**src/rtl/instr_word_loader.sv**
```systemverilog
// Instruction word loader: accepts decoded instruction field tuples over a
// valid/ready handshake, packs each into a 32-bit R- or I-type word and
// writes the words to consecutive instruction-memory addresses starting at 0.
// Each accepted tuple costs one ACCEPT cycle plus one WRITE cycle.
module instr_word_loader #(
    parameter int DEPTH = 64,
    parameter int AW    = 6
) (
    input  logic          clk,
    input  logic          rst,
    input  logic          start,
    input  logic          in_valid,
    output logic          in_ready,
    input  logic          in_type,
    input  logic [5:0]    in_rs,
    input  logic [5:0]    in_rd,
    input  logic [3:0]    in_funct,
    input  logic [5:0]    in_rt,
    input  logic [8:0]    in_imm9,
    input  logic [14:0]   in_imm15,
    input  logic          in_last,
    output logic          mem_we,
    output logic [AW-1:0] mem_addr,
    output logic [31:0]   mem_wdata,
    output logic          busy,
    output logic          done,
    output logic          overflow,
    output logic [AW:0]   count
);

    typedef enum logic [1:0] {
        S_IDLE   = 2'd0,
        S_ACCEPT = 2'd1,
        S_WRITE  = 2'd2,
        S_DONE   = 2'd3
    } state_t;

    // Highest legal address; a non-last write here ends the session as overflow.
    localparam logic [AW-1:0] LAST_ADDR = AW'(DEPTH - 1);

    state_t        state_q, state_d;
    logic [AW:0]   count_q, count_d;
    logic          ovf_q, ovf_d;
    logic          last_q, last_d;
    logic [AW-1:0] addr_q, addr_d;
    logic [31:0]   wdata_q, wdata_d;
    logic [AW-1:0] ptr_s;
    logic          full_s;

    // Pack the field tuple; bit 0 carries the instruction type.
    function automatic logic [31:0] encode_word(
        input logic        itype,
        input logic [5:0]  rs,
        input logic [5:0]  rd,
        input logic [3:0]  funct,
        input logic [5:0]  rt,
        input logic [8:0]  imm9,
        input logic [14:0] imm15
    );
        logic [31:0] word;
        if (itype) begin
            word = {imm15, funct, rd, rs, 1'b1};
        end else begin
            word = {imm9, rt, funct, rd, rs, 1'b0};
        end
        return word;
    endfunction

    // The write pointer never wraps, so it is simply the low bits of the count.
    assign ptr_s  = count_q[AW-1:0];
    assign full_s = (ptr_s == LAST_ADDR);

    // State and datapath registers; reset clears everything at once.
    always_ff @(posedge clk or posedge rst) begin
        if (rst) begin
            state_q <= S_IDLE;
            count_q <= '0;
            ovf_q   <= 1'b0;
            last_q  <= 1'b0;
            addr_q  <= '0;
            wdata_q <= 32'd0;
        end else begin
            state_q <= state_d;
            count_q <= count_d;
            ovf_q   <= ovf_d;
            last_q  <= last_d;
            addr_q  <= addr_d;
            wdata_q <= wdata_d;
        end
    end

    // Next-state and datapath update logic.
    always_comb begin
        state_d = state_q;
        count_d = count_q;
        ovf_d   = ovf_q;
        last_d  = last_q;
        addr_d  = addr_q;
        wdata_d = wdata_q;
        case (state_q)
            S_IDLE, S_DONE: begin
                if (start) begin
                    count_d = '0;
                    ovf_d   = 1'b0;
                    state_d = S_ACCEPT;
                end else begin
                    state_d = state_q;
                end
            end
            S_ACCEPT: begin
                // Address and word are captured together so they stay stable
                // through the WRITE cycle and are held afterwards.
                if (in_valid) begin
                    wdata_d = encode_word(in_type, in_rs, in_rd, in_funct,
                                          in_rt, in_imm9, in_imm15);
                    last_d  = in_last;
                    addr_d  = ptr_s;
                    state_d = S_WRITE;
                end else begin
                    state_d = S_ACCEPT;
                end
            end
            S_WRITE: begin
                count_d = count_q + {{AW{1'b0}}, 1'b1};
                // last wins over a full memory, so overflow stays clear then.
                if (last_q) begin
                    state_d = S_DONE;
                end else if (full_s) begin
                    ovf_d   = 1'b1;
                    state_d = S_DONE;
                end else begin
                    state_d = S_ACCEPT;
                end
            end
            default: begin
                state_d = S_IDLE;
            end
        endcase
    end

    // Output decode straight from registers; no input-to-output paths.
    always_comb begin
        in_ready  = 1'b0;
        mem_we    = 1'b0;
        busy      = 1'b0;
        done      = 1'b0;
        case (state_q)
            S_ACCEPT: begin
                in_ready = 1'b1;
                busy     = 1'b1;
            end
            S_WRITE: begin
                mem_we = 1'b1;
                busy   = 1'b1;
            end
            S_DONE: begin
                done = 1'b1;
            end
            default: begin
                in_ready = 1'b0;
            end
        endcase
        mem_addr  = addr_q;
        mem_wdata = wdata_q;
        overflow  = ovf_q;
        count     = count_q;
    end

endmodule

```
**config.mk**
```make
export PLATFORM = asap7
export DESIGN_NAME = instr_word_loader
export DESIGN_NICKNAME = d
export VERILOG_FILES = /design/src/rtl/instr_word_loader.sv
export SDC_FILE = /design/constraint.sdc
export NUM_CORES = 1
export LEC_CHECK = 0
export ABC_CLOCK_PERIOD_IN_PS = 440
export BUFFER_PORTS_ARGS = -buffer_cell BUFx4_ASAP7_75t_R
export CAP_MARGIN = 25
export CORE_ASPECT_RATIO = 0.9
export CORE_MARGIN = 1
export CORE_UTILIZATION = 30
export CORNER = BC
export CTS_BUF_LIST = BUFx16f_ASAP7_75t_R
export DETAILED_ROUTE_END_ITERATION = 8
export PLACE_DENSITY = 0.53
export SLEW_MARGIN = 20
export SYNTH_ARGS = -nofsm -noshare
export SYNTH_HDL_FRONTEND = slang
export SYNTH_SLANG_ARGS = --single-unit
```
**constraint.sdc**
```tcl
# times in ps, capacitances in fF
create_clock -name clk -period 440 [get_ports clk]
set_input_delay 44 -clock clk [delete_from_list [all_inputs] [get_ports clk]]
set_output_delay 44 -clock clk [all_outputs]
set_load 5 [all_outputs]
```
======== Word level (Yosys, flattened, before mapping) ========
Index checks and enable logic that the tools add are counted.
storage, ports and cells
  output and inout port bits .............. 50
  logic and storage cells ................. 37
  bits of input ports ..................... 52
  bits in registers ....................... 49
operators by class
  multiplexer cells ....................... 16
  $add $sub $neg .......................... 1
  equal/unequal tests ..................... 7
  reductions and logical operators ........ 7
operators by type and width
  kind                   number
  $mux W32               1
  $pmux W7 S2            1
  $mux W2                4
  $add A7 B1 Y7 const B  1
  $mux W1                7
  $mux W7                1
  $eq A6 B6 Y1 const B   1
  $ne A2 B2 Y1 const B   3
  $pmux W2 S3            1
  $eq A2 B2 Y1 const B   2
  $reduce_and A2 Y1      2
  $reduce_and A4 Y1      1
  $reduce_or A2 Y1       2
  $eq A2 B1 Y1 const B   1
  $logic_not A2 Y1       1
  $pmux W1 S2            1
  $reduce_bool A2 Y1     1

======== Longest topological paths before layout ========
Gate-level depths: netlist (run 1).
  depth after elaboration ................. 4
  mapped depth ............................ 6
  gate-level depth less buffers ........... 3

======== Worst setup path before layout (run 1) ========
No wires, ideal clock.
  path type ............................... flip-flop to output port
  start ................................... reg state_q[0]
  end ..................................... out in_ready
  path slack .............................. 264.9 ps
  buffers on the path ..................... 2
  cell stages (with the launch flop) ...... 5
  arrival ................................. 131.1 ps
  cells stage by stage .................... DFFASRHQNx1 -> INVx1 -> BUFx3 -> BUFx4f -> AND2x2
between the ends
  cells in the longest elaborated chain, start to end .. 2
RTL lines
  item                      line  RTL
  start: declaration        41    state_t state_q, state_d;
  start signal: assignment  83    state_q <= state_d;
  $eq A2 B1 Y1              147   case (state_q)
  $mux W1                   147
  end: declaration          13    output logic in_ready,
No other way between the ends.

======== Final worst setup path (run 1) ========
  start ................................... reg state_q[1]
  end ..................................... out busy
between the ends
  cells in the longest elaborated chain, start to end .. 3
  elaborated cells between the ends (all ways) .. 4
  those cells by class .................... eq/ne: 2; mux: 1; reduce/logical: 1
RTL lines
  item                                                 line  RTL
  $eq A2 B2 Y1 / $eq A2 B1 Y1 (equally long branches)  147
  $reduce_or A2 Y1 (no source line) *                  n/a
  $mux W1 *                                            147
  end: declaration                                     25    output logic busy,
Every way passes the cells marked *; elsewhere a longest branch is shown, timed or not.

==> Implementation_results.wiki, run 1 <==
{| class="wikitable"
! Metric !! Value
|-
| Number of sinks driven by the clock tree || 49
|-
| Die height || 13.3 um
|-
| Max-capacitance violation count || 0
|-
| FFs w/ async S/R, synth || 100%
|-
| Number of hold-repair buffers added at the cts stage || 0
|-
| Synthesized area per cell || 0.143 um^2
|-
| Number of standard cells after synthesis || 296
|-
| Via/cell ratio || 6.01
|-
| Final worst-path setup slack || 190 ps
|-
| Area post-placement || 55.2 um^2
|-
| Remaining global-route overflow || 0
|-
| Slew HR || 62.7%
|-
| Setup slack after placement || 188 ps
|-
| Worst EP required || 396 ps
|-
| Pwr Density || 19900 nW/um^2
|-
| First-pass GRT wire length || 1.49 mm
|-
| CP Launch Type || flop
|-
| Portion of the post-synthesis area used by sequential elements || 43.8%
|-
| Pin count of the biggest net entering global routing || 50
|-
| Logic pwr share || 55.8%
|-
| Net switching fraction of the power || 41.2%
|-
| Final Max Slew Viols || 0
|-
| Nets || 484
|-
| M3 global-route usage || 11.8%
|-
| Clock Power Share || 14.9%
|-
| Total M3 wirelength after detailed routing || 440 um
|-
| Count of state elements after synthesis || 49
|-
| Arrival time at the worst endpoint || 206 ps
|-
| Setup Buffers After CTS || 0
|-
| Antenna fix cells || 0
|-
| Setup TNS Final || 0 ps
|-
| Path type of the worst setup path || reg -> out
|-
| Share of cells above drive strength 1 || 41.6%
|-
| Internal power consumption || 667 uW
|-
| Number of iterations in the first detailed-routing pass || 3
|-
| Min-delay worst type || reg -> reg
|-
| Source-to-sink clock delay at the later pin of the worst-skew pair || 32 ps
|-
| Buffer depth of the longest clock path || 2
|-
| Cell chosen for the clock root || BUFx16f
|-
| FMAX || 4.01 GHz
|-
| First DRT Iteration DRCs || 110
|-
| Total routing usage reported by global routing || 6.11%
|-
| Clock-pin slew on the worst setup and hold paths || 9 ps
|-
| Worst Setup End Kind || output pin
|-
| M2 routed wirelength after detailed routing || 367 um
|-
| Die footprint || 193 um^2
|-
| Finished Cell Area || 56.9 um^2
|-
| Placeable core area || 138 um^2
|-
| Crit Path Max Fanout || 44
|-
| Post-Route WL || 925 um
|-
| Placement row count || 41
|-
| M2 Resource Use GR || 13.4%
|-
| Post-layout total power || 1.13 mW
|-
| Count of nets left with antenna violations after detail routing || 0
|-
| Actual transition at the worst max-transition pin || 119 ps
|-
| P&R area growth vs syn || 34.3%
|-
| Detail Route M4 WL || 61 um
|-
| Most common library cell in the layout ignoring fill and taps || BUFx4
|-
| Final Hold Fails || 0
|-
| Distinct cell type count after synthesis || 30
|-
| Max VDD drop || 4.46 mV
|-
| M4 usage in global routing || 2.03%
|-
| Final routed DRC violation total || 0
|-
| Number of H-tree levels || 2
|-
| Port Buffer Count || 101
|-
| Setup repair after global routing missed its margin || no
|-
| Weighted congestion reported at the end of routability-driven placement || 0.549
|-
| Effective utilization at floorplan || 30.7%
|-
| Post-route minimum period || 250 ps
|-
| HPWL after DPL || 693 um
|-
| Total number of vias || 3095
|-
| I/O pin cnt || 102
|-
| Predominant post-synthesis flop cell || DFFASRHQNx1
|-
| Multi-input logic area || 18.2 um^2
|-
| Dominant cell type by area after synthesis || DFFASRHQNx1
|-
| X dimension of the die || 14.5 um
|-
| Final cycle utilization of the critical path || 56.7%
|-
| Vias in the first global route || 3067
|-
| Post-synthesis instance area || 42.4 um^2
|-
| Dominant cells by area after synthesis || DFFASRHQNx1 44%, AO31x2 9.9%, INVx1 7.1%
|-
| Switching Power || 467 uW
|-
| Final routed wire length divided by cell count || 1.80 um
|-
| Leakage component of the power || 28.4 nW
|-
| Run status || finished clean
|-
| Most used routing layer || M2
|-
| Clock tree from TritonCTS || done
|-
| Yosys top cell area share || 43.8%
|-
| Gates resized, CTS repair || 0
|-
| Final setup skew || 1.83 ps
|-
| Number of endpoints failing setup at the final stage || 0
|-
| Sequential cell area in the final layout || 18.6 um^2
|-
| Reg power frac || 29.3%
|-
| Number of filler instances in the final layout || 767
|-
| Number of buffers created by CTS || 5
|-
| Most frequent cells in the layout || 101 x BUFx4, 70 x INVx1, 49 x DFFASRHQNx1, 49 x TIEHIx1, 23 x AND4x1
|-
| Synthesis warning total || 1
|}
## final timing paths
path / from / endpoint / slack (ps) / cells past startpoint
min: mem_addr[1]$_DFFE_PP0P_ / mem_addr[1]$_DFFE_PP0P_ / 40 / 1
max: state_q[1]$_DFFE_PP0P_ / busy / 190 / 3
min in group asynchronous: rst / mem_wdata[3]$_DFFE_PP0P_ / 50 / 3
max reg2reg: state_q[0]$_DFFE_PP0P_ / mem_wdata[13]$_DFFE_PP0P_ / 221 / 4
min reg2reg: mem_addr[1]$_DFFE_PP0P_ / mem_addr[1]$_DFFE_PP0P_ / 40 / 1
max in group asynchronous: rst / last_q$_DFFE_PP0P_ / 362 / 3
## layout make-up
type	instances	share of cell area, %
Clock buffer	5	2.82
Clock inverter	3	0.282
Timing Repair Buffer	106	18.9
Inverter	70	5.45
Multi-Input combinational cell	151	32.0
Sequential cell	49	32.6
Tie cell	49	3.76
Tap cell	82	4.20
## metrics by stage
| stage | std cells | utilization (%) | hold WS [ps] |
|---|---|---|---|
| finish | 515 | 41.2 | 39.5 |
| global route | 515 | 41.2 | 40.8 |
| global placement | 507 | 40.0 | 39.7 |
| floorplan | 344 | - | 38.1 |
| CTS | 515 | 41.2 | 39.9 |
| detailed placement | 507 | 40.0 | 39.7 |
## power groups by stage
| stage | Sequential [mW] | Clock, mW | Combinational (mW) |
|---|---|---|---|
| after floorplan | 0.323 | 0 | 0.490 |
| after global placement | 0.336 | 0 | 0.635 |
| after detailed placement | 0.336 | 0 | 0.638 |
| after CTS | 0.333 | 0.172 | 0.640 |
| after global routing | 0.337 | 0.178 | 0.659 |
| final | 0.332 | 0.169 | 0.633 |
## per-layer routing
metal / part of all wire (%) / up-vias
M2: 40 / 1652
M7: 0 / -
M3: 48 / 168
M6: 0 / 0
M5: 6.1 / 0
M1: - / 1203
M4: 6.6 / 72
## cells in the mapped netlist (5+ instances only)
library cell,n
AOI21x1,21
AND3x1,5
DFFASRHQNx1,49
AND4x1,23
AND2x2,17
OA21x2,20
BUFx3,7
BUFx2,12
AO21x1,17
AO31x2,18
INVx1,69
## logic make-up after synthesis
group / share of synthesized area, %
buffers and inverters: 13.1
AO/OA/AOI/OAI: 27.9
AND/OR/NAND/NOR: 14.7
flip-flops: 43.8
XOR/XNOR: 0.378
other: 0.103
## worst max-delay path, cell delays in order, from the launching register on
cell and delay, ps:
DFFASRHQNx1 49, BUFx3 49, XOR2x2 40, BUFx4 23
## sequential cells by signal (all words and copies together), names as in the netlist
name,cells
mem_wdata,32
count,7
mem_addr,6
state_q,2
last_q,1
overflow,1
Power figures use the tool's default switching activity.
==> run 2: changes to the inputs <==
--- a/config.mk
+++ b/config.mk
@@ -5,7 +5,7 @@
 export SDC_FILE = /design/constraint.sdc
 export NUM_CORES = 1
 export LEC_CHECK = 0
-export ABC_CLOCK_PERIOD_IN_PS = 440
+export ABC_CLOCK_PERIOD_IN_PS = 245
 export BUFFER_PORTS_ARGS = -buffer_cell BUFx4_ASAP7_75t_R
 export CAP_MARGIN = 25
 export CORE_ASPECT_RATIO = 0.9
==> constraint.sdc (replaced) <==
# times in ps, capacitances in fF
create_clock -name clk -period 245 [get_ports clk]
set_input_delay 24.5 -clock clk [delete_from_list [all_inputs] [get_ports clk]]
set_output_delay 24.5 -clock clk [all_outputs]
set_load 5 [all_outputs]
==> Implementation_results.wiki, run 2 (synthesis results as in run 1) <==
{| class="wikitable"
! Metric !! Value
|-
| Nets || 488 (was 484)
|-
| Total routing usage reported by global routing || 6.21% (was 6.11%)
|-
| Number of flip-flops in the largest register || 32 (unchanged)
|-
| Die footprint || 193 um^2 (unchanged)
|-
| Post-Route WL || 934 um (was 925 um)
|-
| Cell chosen for the clock root || BUFx16f (unchanged)
|-
| Worst EP required || 221 ps (was 396 ps)
|-
| Path type of the worst setup path || reg -> out (unchanged)
|-
| Post-layout total power || 2.05 mW (was 1.13 mW)
|-
| Standard cell with the maximum stage delay on the critical path || DFFASRHQNx1 (unchanged)
|-
| Placement row count || 41 (unchanged)
|-
| Placeable core area || 138 um^2 (unchanged)
|-
| Buffer depth of the longest clock path || 2 (unchanged)
|-
| Max-capacitance violation count || 0 (unchanged)
|-
| Antenna fix cells || 0 (unchanged)
|-
| P&R area growth vs syn || 35.5% (was 34.3%)
|-
| Worst min-delay path startpoint || in_imm9[0] (was mem_addr[1]$_DFFE_PP0P_)
|-
| I/O pin cnt || 102 (unchanged)
|-
| Setup repair after global routing missed its margin || no (unchanged)
|-
| Final setup skew || 1.80 ps (was 1.83 ps)
|-
| Number of iterations in the first detailed-routing pass || 2 (was 3)
|-
| Final cycle utilization of the critical path || 82.0%
|-
| Post-route minimum period || 201 ps
|-
| Gates resized, CTS repair || 0 (unchanged)
|-
| Weighted congestion reported at the end of routability-driven placement || 0.531 (was 0.549)
|-
| Min-delay worst type || in -> reg (was reg -> reg)
|-
| Setup TNS Final || 0 ps (unchanged)
|-
| Die height || 13.3 um (unchanged)
|-
| RR Startpoint || state_q[0]$_DFFE_PP0P_ (unchanged)
|-
| Remaining global-route overflow || 0 (unchanged)
|-
| Effective utilization at floorplan || 30.7% (unchanged)
|-
| FMAX || 4.98 GHz
|-
| Most common library cell in the layout ignoring fill and taps || BUFx4 (unchanged)
|-
| WHS Path Cells || 3 (was 1)
|-
| Max VDD drop || 7.83 mV (was 4.46 mV)
|-
| Capture point of the worst reg-to-reg path || mem_wdata[6]$_DFFE_PP0P_ (was mem_wdata[13]$_DFFE_PP0P_)
|-
| Source-to-sink clock delay at the later pin of the worst-skew pair || 32 ps (about the same)
|-
| Number of endpoints failing setup at the final stage || 0 (unchanged)
|-
| Run status || finished clean (unchanged)
|-
| Endpoint of the worst hold path || mem_wdata[23]$_DFFE_PP0P_ (was mem_addr[1]$_DFFE_PP0P_)
|-
| Pin count of the biggest net entering global routing || 45 (was 50)
|-
| Crit path max-delay family || buffers and inverters (unchanged)
|-
| Number of hold-repair buffers added at the cts stage || 0 (unchanged)
|-
| Final routed wire length divided by cell count || 1.80 um (about the same)
|-
| Number of sinks driven by the clock tree || 49 (unchanged)
|-
| Number of buffers created by CTS || 5 (unchanged)
|-
| Share of cells above drive strength 1 || 42.3% (was 41.6%)
|-
| Vias in the first global route || 3109 (was 3067)
|-
| Actual transition at the worst max-transition pin || 133 ps (was 119 ps)
|-
| First-pass GRT wire length || 1.55 mm (was 1.49 mm)
|-
| Multi-input logic area || 18.2 um^2 (unchanged)
|-
| Slowest cell delay on critical path || 51 ps (was 49 ps)
|-
| Final routed DRC violation total || 0 (unchanged)
|-
| Number of filler instances in the final layout || 749 (was 767)
|-
| Hold slack || 23.4 ps (was 39.5 ps)
|-
| Number of H-tree levels || 2 (unchanged)
|-
| Pwr Density || 35700 nW/um^2 (was 19900 nW/um^2)
|-
| HPWL after DPL || 714 um (was 693 um)
|-
| Crit Path Max Fanout || 44 (unchanged)
|-
| First DRT Iteration DRCs || 52 (was 110)
|-
| Slew HR || 58.4% (was 62.7%)
|-
| Most frequent cells in the layout || 101 x BUFx4, 69 x INVx1, 49 x DFFASRHQNx1, 49 x TIEHIx1, 23 x AND4x1 (was 101 x BUFx4, 70 x INVx1, 49 x DFFASRHQNx1, 49 x TIEHIx1, 23 x AND4x1)
|-
| Final Hold Fails || 0 (unchanged)
|-
| Final core utilization || 41.6% (was 41.2%)
|-
| Number of buffers and inverters on the critical path || 2 (unchanged)
|-
| Clock tree from TritonCTS || done (unchanged)
|-
| Worst Setup End Kind || output pin (unchanged)
|-
| Clock-pin slew on the worst setup and hold paths || 10 ps (was 9 ps)
|-
| Sequential cell area in the final layout || 18.6 um^2 (unchanged)
|-
| Setup Buffers After CTS || 0 (unchanged)
|-
| Total number of vias || 3102 (was 3095)
|-
| Setup slack of the most critical reg-to-reg path || 64 ps (was 221 ps)
|-
| Port Buffer Count || 101 (unchanged)
|-
| Leakage component of the power || 28.8 nW (was 28.4 nW)
|-
| X dimension of the die || 14.5 um (unchanged)
|-
| Arrival time at the worst endpoint || 176 ps (was 206 ps)
|-
| Via/cell ratio || 5.98 (was 6.01)
|-
| Worst reg-to-reg path cell count || 4 (unchanged)
|-
| Final Max Slew Viols || 0 (unchanged)
|-
| Cell-by-cell listing of the critical path || BUFx6f, XOR2x2, BUFx4 (was BUFx3, XOR2x2, BUFx4)
|-
| CP Launch Type || flop (unchanged)
|-
| Count of nets left with antenna violations after detail routing || 0 (unchanged)
|}
-- run 2: cell types whose count changed in the layout (fill, tap and decap cells not counted) --
cell,change
BUFx6f,+2
INVx2,+1
INVx1,-1
BUFx3,+2
-- run 2: stage by stage --
| stage | setup slack (ps) | cells | cell area [um^2] |
|---|---|---|---|
| final | 44.0 | 519 | 57.4 |
| after global placement | 71.1 | 511 | 55.7 |
| after global routing | 38.3 | 519 | 57.4 |
| after floorplan | 89.4 | 344 | 44.5 |
| after CTS | 40.1 | 519 | 57.4 |
| after detailed placement | 71.2 | 511 | 55.7 |
-- run 2: worst register-to-register path, delay by kind of cell, from the launching register on --
family | cells | stage delay [ps]
buf+inv | 2 | 60
flops | 1 | 42
simple gates | 1 | 36
compound gates | 1 | 28
-- run 2: worst max-delay path by stage --
stage	depth (start not counted)	slack (ps)	from	to
2_1_floorplan	4	89	state_q[0]$_DFFE_PP0P_	in_ready
3_3_place_gp	4	71	state_q[0]$_DFFE_PP0P_	mem_wdata[26]$_DFFE_PP0P_
3_5_place_dp	4	71	state_q[0]$_DFFE_PP0P_	mem_wdata[30]$_DFFE_PP0P_
4_1_cts	3	40	state_q[1]$_DFFE_PP0P_	busy
5_1_grt	3	38	state_q[1]$_DFFE_PP0P_	busy
6_report	3	44	state_q[1]$_DFFE_PP0P_	busy
-- run 2: area by class of cell --
cell class,count,share of cell area (%)
well taps,82,4.16
clock buffers,5,2.79
inverters,70,5.41
flip-flops and latches,49,32.3
tie cells,49,3.73
clock inverters,3,0.305
multi-input cells,151,31.7
repair buffers,110,19.5
-- run 2: layer usage --
layer  global-route usage [%]  wire [um]
M7                          0          0
M6                          0          0
M5                       2.73         56
M4                       2.26         70
M3                       11.8        431
M2                       13.9        376
-- run 2: power by group --
| group | switching, mW | internal (mW) |
|---|---|---|
| combinational | 0.631 | 0.519 |
| clock | 0.117 | 0.190 |
| sequential | 0.0953 | 0.500 |
==> run 3: changes to the inputs <==
--- a/config.mk
+++ b/config.mk
@@ -5,7 +5,7 @@
 export SDC_FILE = /design/constraint.sdc
 export NUM_CORES = 1
 export LEC_CHECK = 0
-export ABC_CLOCK_PERIOD_IN_PS = 245
+export ABC_CLOCK_PERIOD_IN_PS = 190
 export BUFFER_PORTS_ARGS = -buffer_cell BUFx4_ASAP7_75t_R
 export CAP_MARGIN = 25
 export CORE_ASPECT_RATIO = 0.9
==> constraint.sdc (replaced) <==
# times in ps, capacitances in fF
create_clock -name clk -period 190 [get_ports clk]
set_input_delay 19 -clock clk [delete_from_list [all_inputs] [get_ports clk]]
set_output_delay 19 -clock clk [all_outputs]
set_load 5 [all_outputs]
==> Implementation_results.wiki, run 3 (synthesis results as in run 1) <==
{| class="wikitable"
! Metric !! Value
|-
| Run status || finished clean (unchanged)
|-
| Number of flip-flops in the largest register || 32 (unchanged)
|-
| Pin count of the biggest net entering global routing || 50 (was 45)
|-
| Die height || 13.3 um (unchanged)
|-
| Actual transition at the worst max-transition pin || 119 ps (was 133 ps)
|-
| Effective utilization at floorplan || 30.7% (unchanged)
|-
| Slew HR || 63.0% (was 58.4%)
|-
| First DRT Iteration DRCs || 93 (was 52)
|-
| Total number of vias || 3119 (was 3102)
|-
| WHS Path Cells || 3 (unchanged)
|-
| Number of sinks driven by the clock tree || 49 (unchanged)
|-
| Slowest cell delay on critical path || 44 ps (was 51 ps)
|-
| Critical path origin || state_q[0]$_DFFE_PP0P_ (was state_q[1]$_DFFE_PP0P_)
|-
| Via/cell ratio || 5.96 (was 5.98)
|-
| Source-to-sink clock delay at the later pin of the worst-skew pair || 32 ps (about the same)
|-
| Multi-input logic area || 18.2 um^2 (unchanged)
|-
| Final routed wire length divided by cell count || 1.83 um (was 1.80 um)
|-
| Antenna fix cells || 0 (unchanged)
|-
| Worst min-delay path startpoint || in_imm9[0] (unchanged)
|-
| Standard cell with the maximum stage delay on the critical path || DFFASRHQNx1 (unchanged)
|-
| P&R area growth vs syn || 36.7% (was 35.5%)
|-
| Crit Path Max Fanout || 23 (was 44)
|-
| Final setup skew || 2.67 ps (was 1.80 ps)
|-
| Clock tree from TritonCTS || done (unchanged)
|-
| Finished Cell Area || 58.0 um^2 (was 57.4 um^2)
|-
| Number of H-tree levels || 2 (unchanged)
|-
| Buffer depth of the longest clock path || 2 (unchanged)
|-
| Worst EP required || 171 ps (was 221 ps)
|-
| Final Max Slew Viols || 0 (unchanged)
|-
| Max-capacitance violation count || 0 (unchanged)
|-
| Count of nets left with antenna violations after detail routing || 0 (unchanged)
|-
| Weighted congestion reported at the end of routability-driven placement || 0.526 (was 0.531)
|-
| Path type of the worst setup path || reg -> out (unchanged)
|-
| CP Launch Type || flop (unchanged)
|-
| Nets || 493 (was 488)
|-
| Most frequent cells in the layout || 101 x BUFx4, 69 x INVx1, 49 x DFFASRHQNx1, 49 x TIEHIx1, 23 x AND4x1 (unchanged)
|-
| Final cycle utilization of the critical path || 96.4%
|-
| Pwr Density || 46300 nW/um^2 (was 35700 nW/um^2)
|-
| HPWL after DPL || 718 um (was 714 um)
|-
| Worst reg-to-reg path cell count || 4 (unchanged)
|-
| Worst Setup End Kind || output pin (unchanged)
|-
| Final routed DRC violation total || 0 (unchanged)
|-
| Arrival time at the worst endpoint || 164 ps (was 176 ps)
|-
| Number of filler instances in the final layout || 756 (was 749)
|-
| Max VDD drop || 9.61 mV (was 7.83 mV)
|-
| Number of iterations in the first detailed-routing pass || 2 (unchanged)
|-
| Number of hold-repair buffers added at the cts stage || 0 (unchanged)
|-
| Clock-pin slew on the worst setup and hold paths || 12 ps (was 10 ps)
|-
| Total routing usage reported by global routing || 6.33% (was 6.21%)
|-
| Number of buffers created by CTS || 5 (unchanged)
|-
| Share of cells above drive strength 1 || 42.9% (was 42.3%)
|-
| FMAX || 5.46 GHz
|-
| Min-delay worst type || in -> reg (unchanged)
|-
| Setup slack of the most critical reg-to-reg path || 21 ps (was 64 ps)
|-
| Final Hold Fails || 0 (unchanged)
|-
| X dimension of the die || 14.5 um (unchanged)
|-
| Remaining global-route overflow || 0 (unchanged)
|-
| Sequential cell area in the final layout || 18.6 um^2 (unchanged)
|-
| Die footprint || 193 um^2 (unchanged)
|-
| Post-route minimum period || 183 ps
|-
| Post-Route WL || 957 um (was 934 um)
|-
| Area post-placement || 56.1 um^2 (was 55.7 um^2)
|-
| Placeable core area || 138 um^2 (unchanged)
|-
| RR Startpoint || state_q[0]$_DFFE_PP0P_ (unchanged)
|-
| Number of endpoints failing setup at the final stage || 0 (unchanged)
|-
| Post-layout total power || 2.69 mW (was 2.05 mW)
|-
| Setup TNS Final || 0 ps (unchanged)
|-
| I/O pin cnt || 102 (unchanged)
|-
| Cell-by-cell listing of the critical path || BUFx4f, XOR2x2, BUFx4 (was BUFx6f, XOR2x2, BUFx4)
|-
| Leakage component of the power || 29.5 nW (was 28.8 nW)
|-
| Port Buffer Count || 101 (unchanged)
|-
| Placement row count || 41 (unchanged)
|-
| Most common library cell in the layout ignoring fill and taps || BUFx4 (unchanged)
|-
| Setup repair after global routing missed its margin || no (unchanged)
|-
| Cell chosen for the clock root || BUFx16f (unchanged)
|-
| First-pass GRT wire length || 1.58 mm (was 1.55 mm)
|-
| Vias in the first global route || 3224 (was 3109)
|}
## run 3: cell count changes in the layout (fill, tap and decap cells not counted), sizes merged
cell  change
BUF       +5
INV       -1
## run 3: through the flow
stage                     util, %  setup slack [ps]  hold slack [ps]  instances
after CTS                    41.9             0.224             17.7        522
final                        42.0              6.85             17.5        523
after detailed placement     40.6              26.9             39.4        515
after global placement       40.6              28.1             39.4        515
after floorplan                 -              36.0             34.8        344
after global routing         42.0              3.62             18.6        523
## run 3: where the power goes
part           switching [mW]  internal [mW]
Sequential              0.108          0.645
Clock                   0.148          0.244
Combinational           0.839          0.702
Total                    1.09           1.59
## run 3: worst max-delay path, delay by kind of cell, from the launching register on
kind | cells | cell delay [ps]
buffers and inverters | 2 | 48
flip-flops | 1 | 44
XOR/XNOR | 1 | 33
## run 3: layout make-up
class	instances	area share, %
Clock buffer	5	2.77
Clock inverter	2	0.226
Inverter	70	5.36
Multi-Input combinational cell	151	31.4
Sequential cell	49	32.0
Tap cell	82	4.12
Tie cell	49	3.70
Timing Repair Buffer	115	20.3
## run 3: timing repair
item	CTS	global route
resized for setup	1	1
setup buffers	0	1
pin swaps	0	0
setup endpoints to repair	1	1
## run 3: per-layer routing
layer | vias to the layer above | wire length [um] | GRT usage (%)
M4 | 69 | 64 | 1.97
M2 | 1677 | 387 | 14.3
M5 | 0 | 53 | 2.49
M6 | 0 | 0 | 0
M1 | 1220 | - | -
M3 | 153 | 451 | 12.3
M7 | - | 0 | 0
## run 3: worst paths after layout
path / end
min in group asynchronous: mem_wdata[4]$_DFFE_PP0P_
hold / removal: mem_wdata[23]$_DFFE_PP0P_
hold reg to reg: mem_addr[2]$_DFFE_PP0P_
setup / recovery: busy
setup reg to reg: mem_wdata[4]$_DFFE_PP0P_
max in group asynchronous: state_q[0]$_DFFE_PP0P_
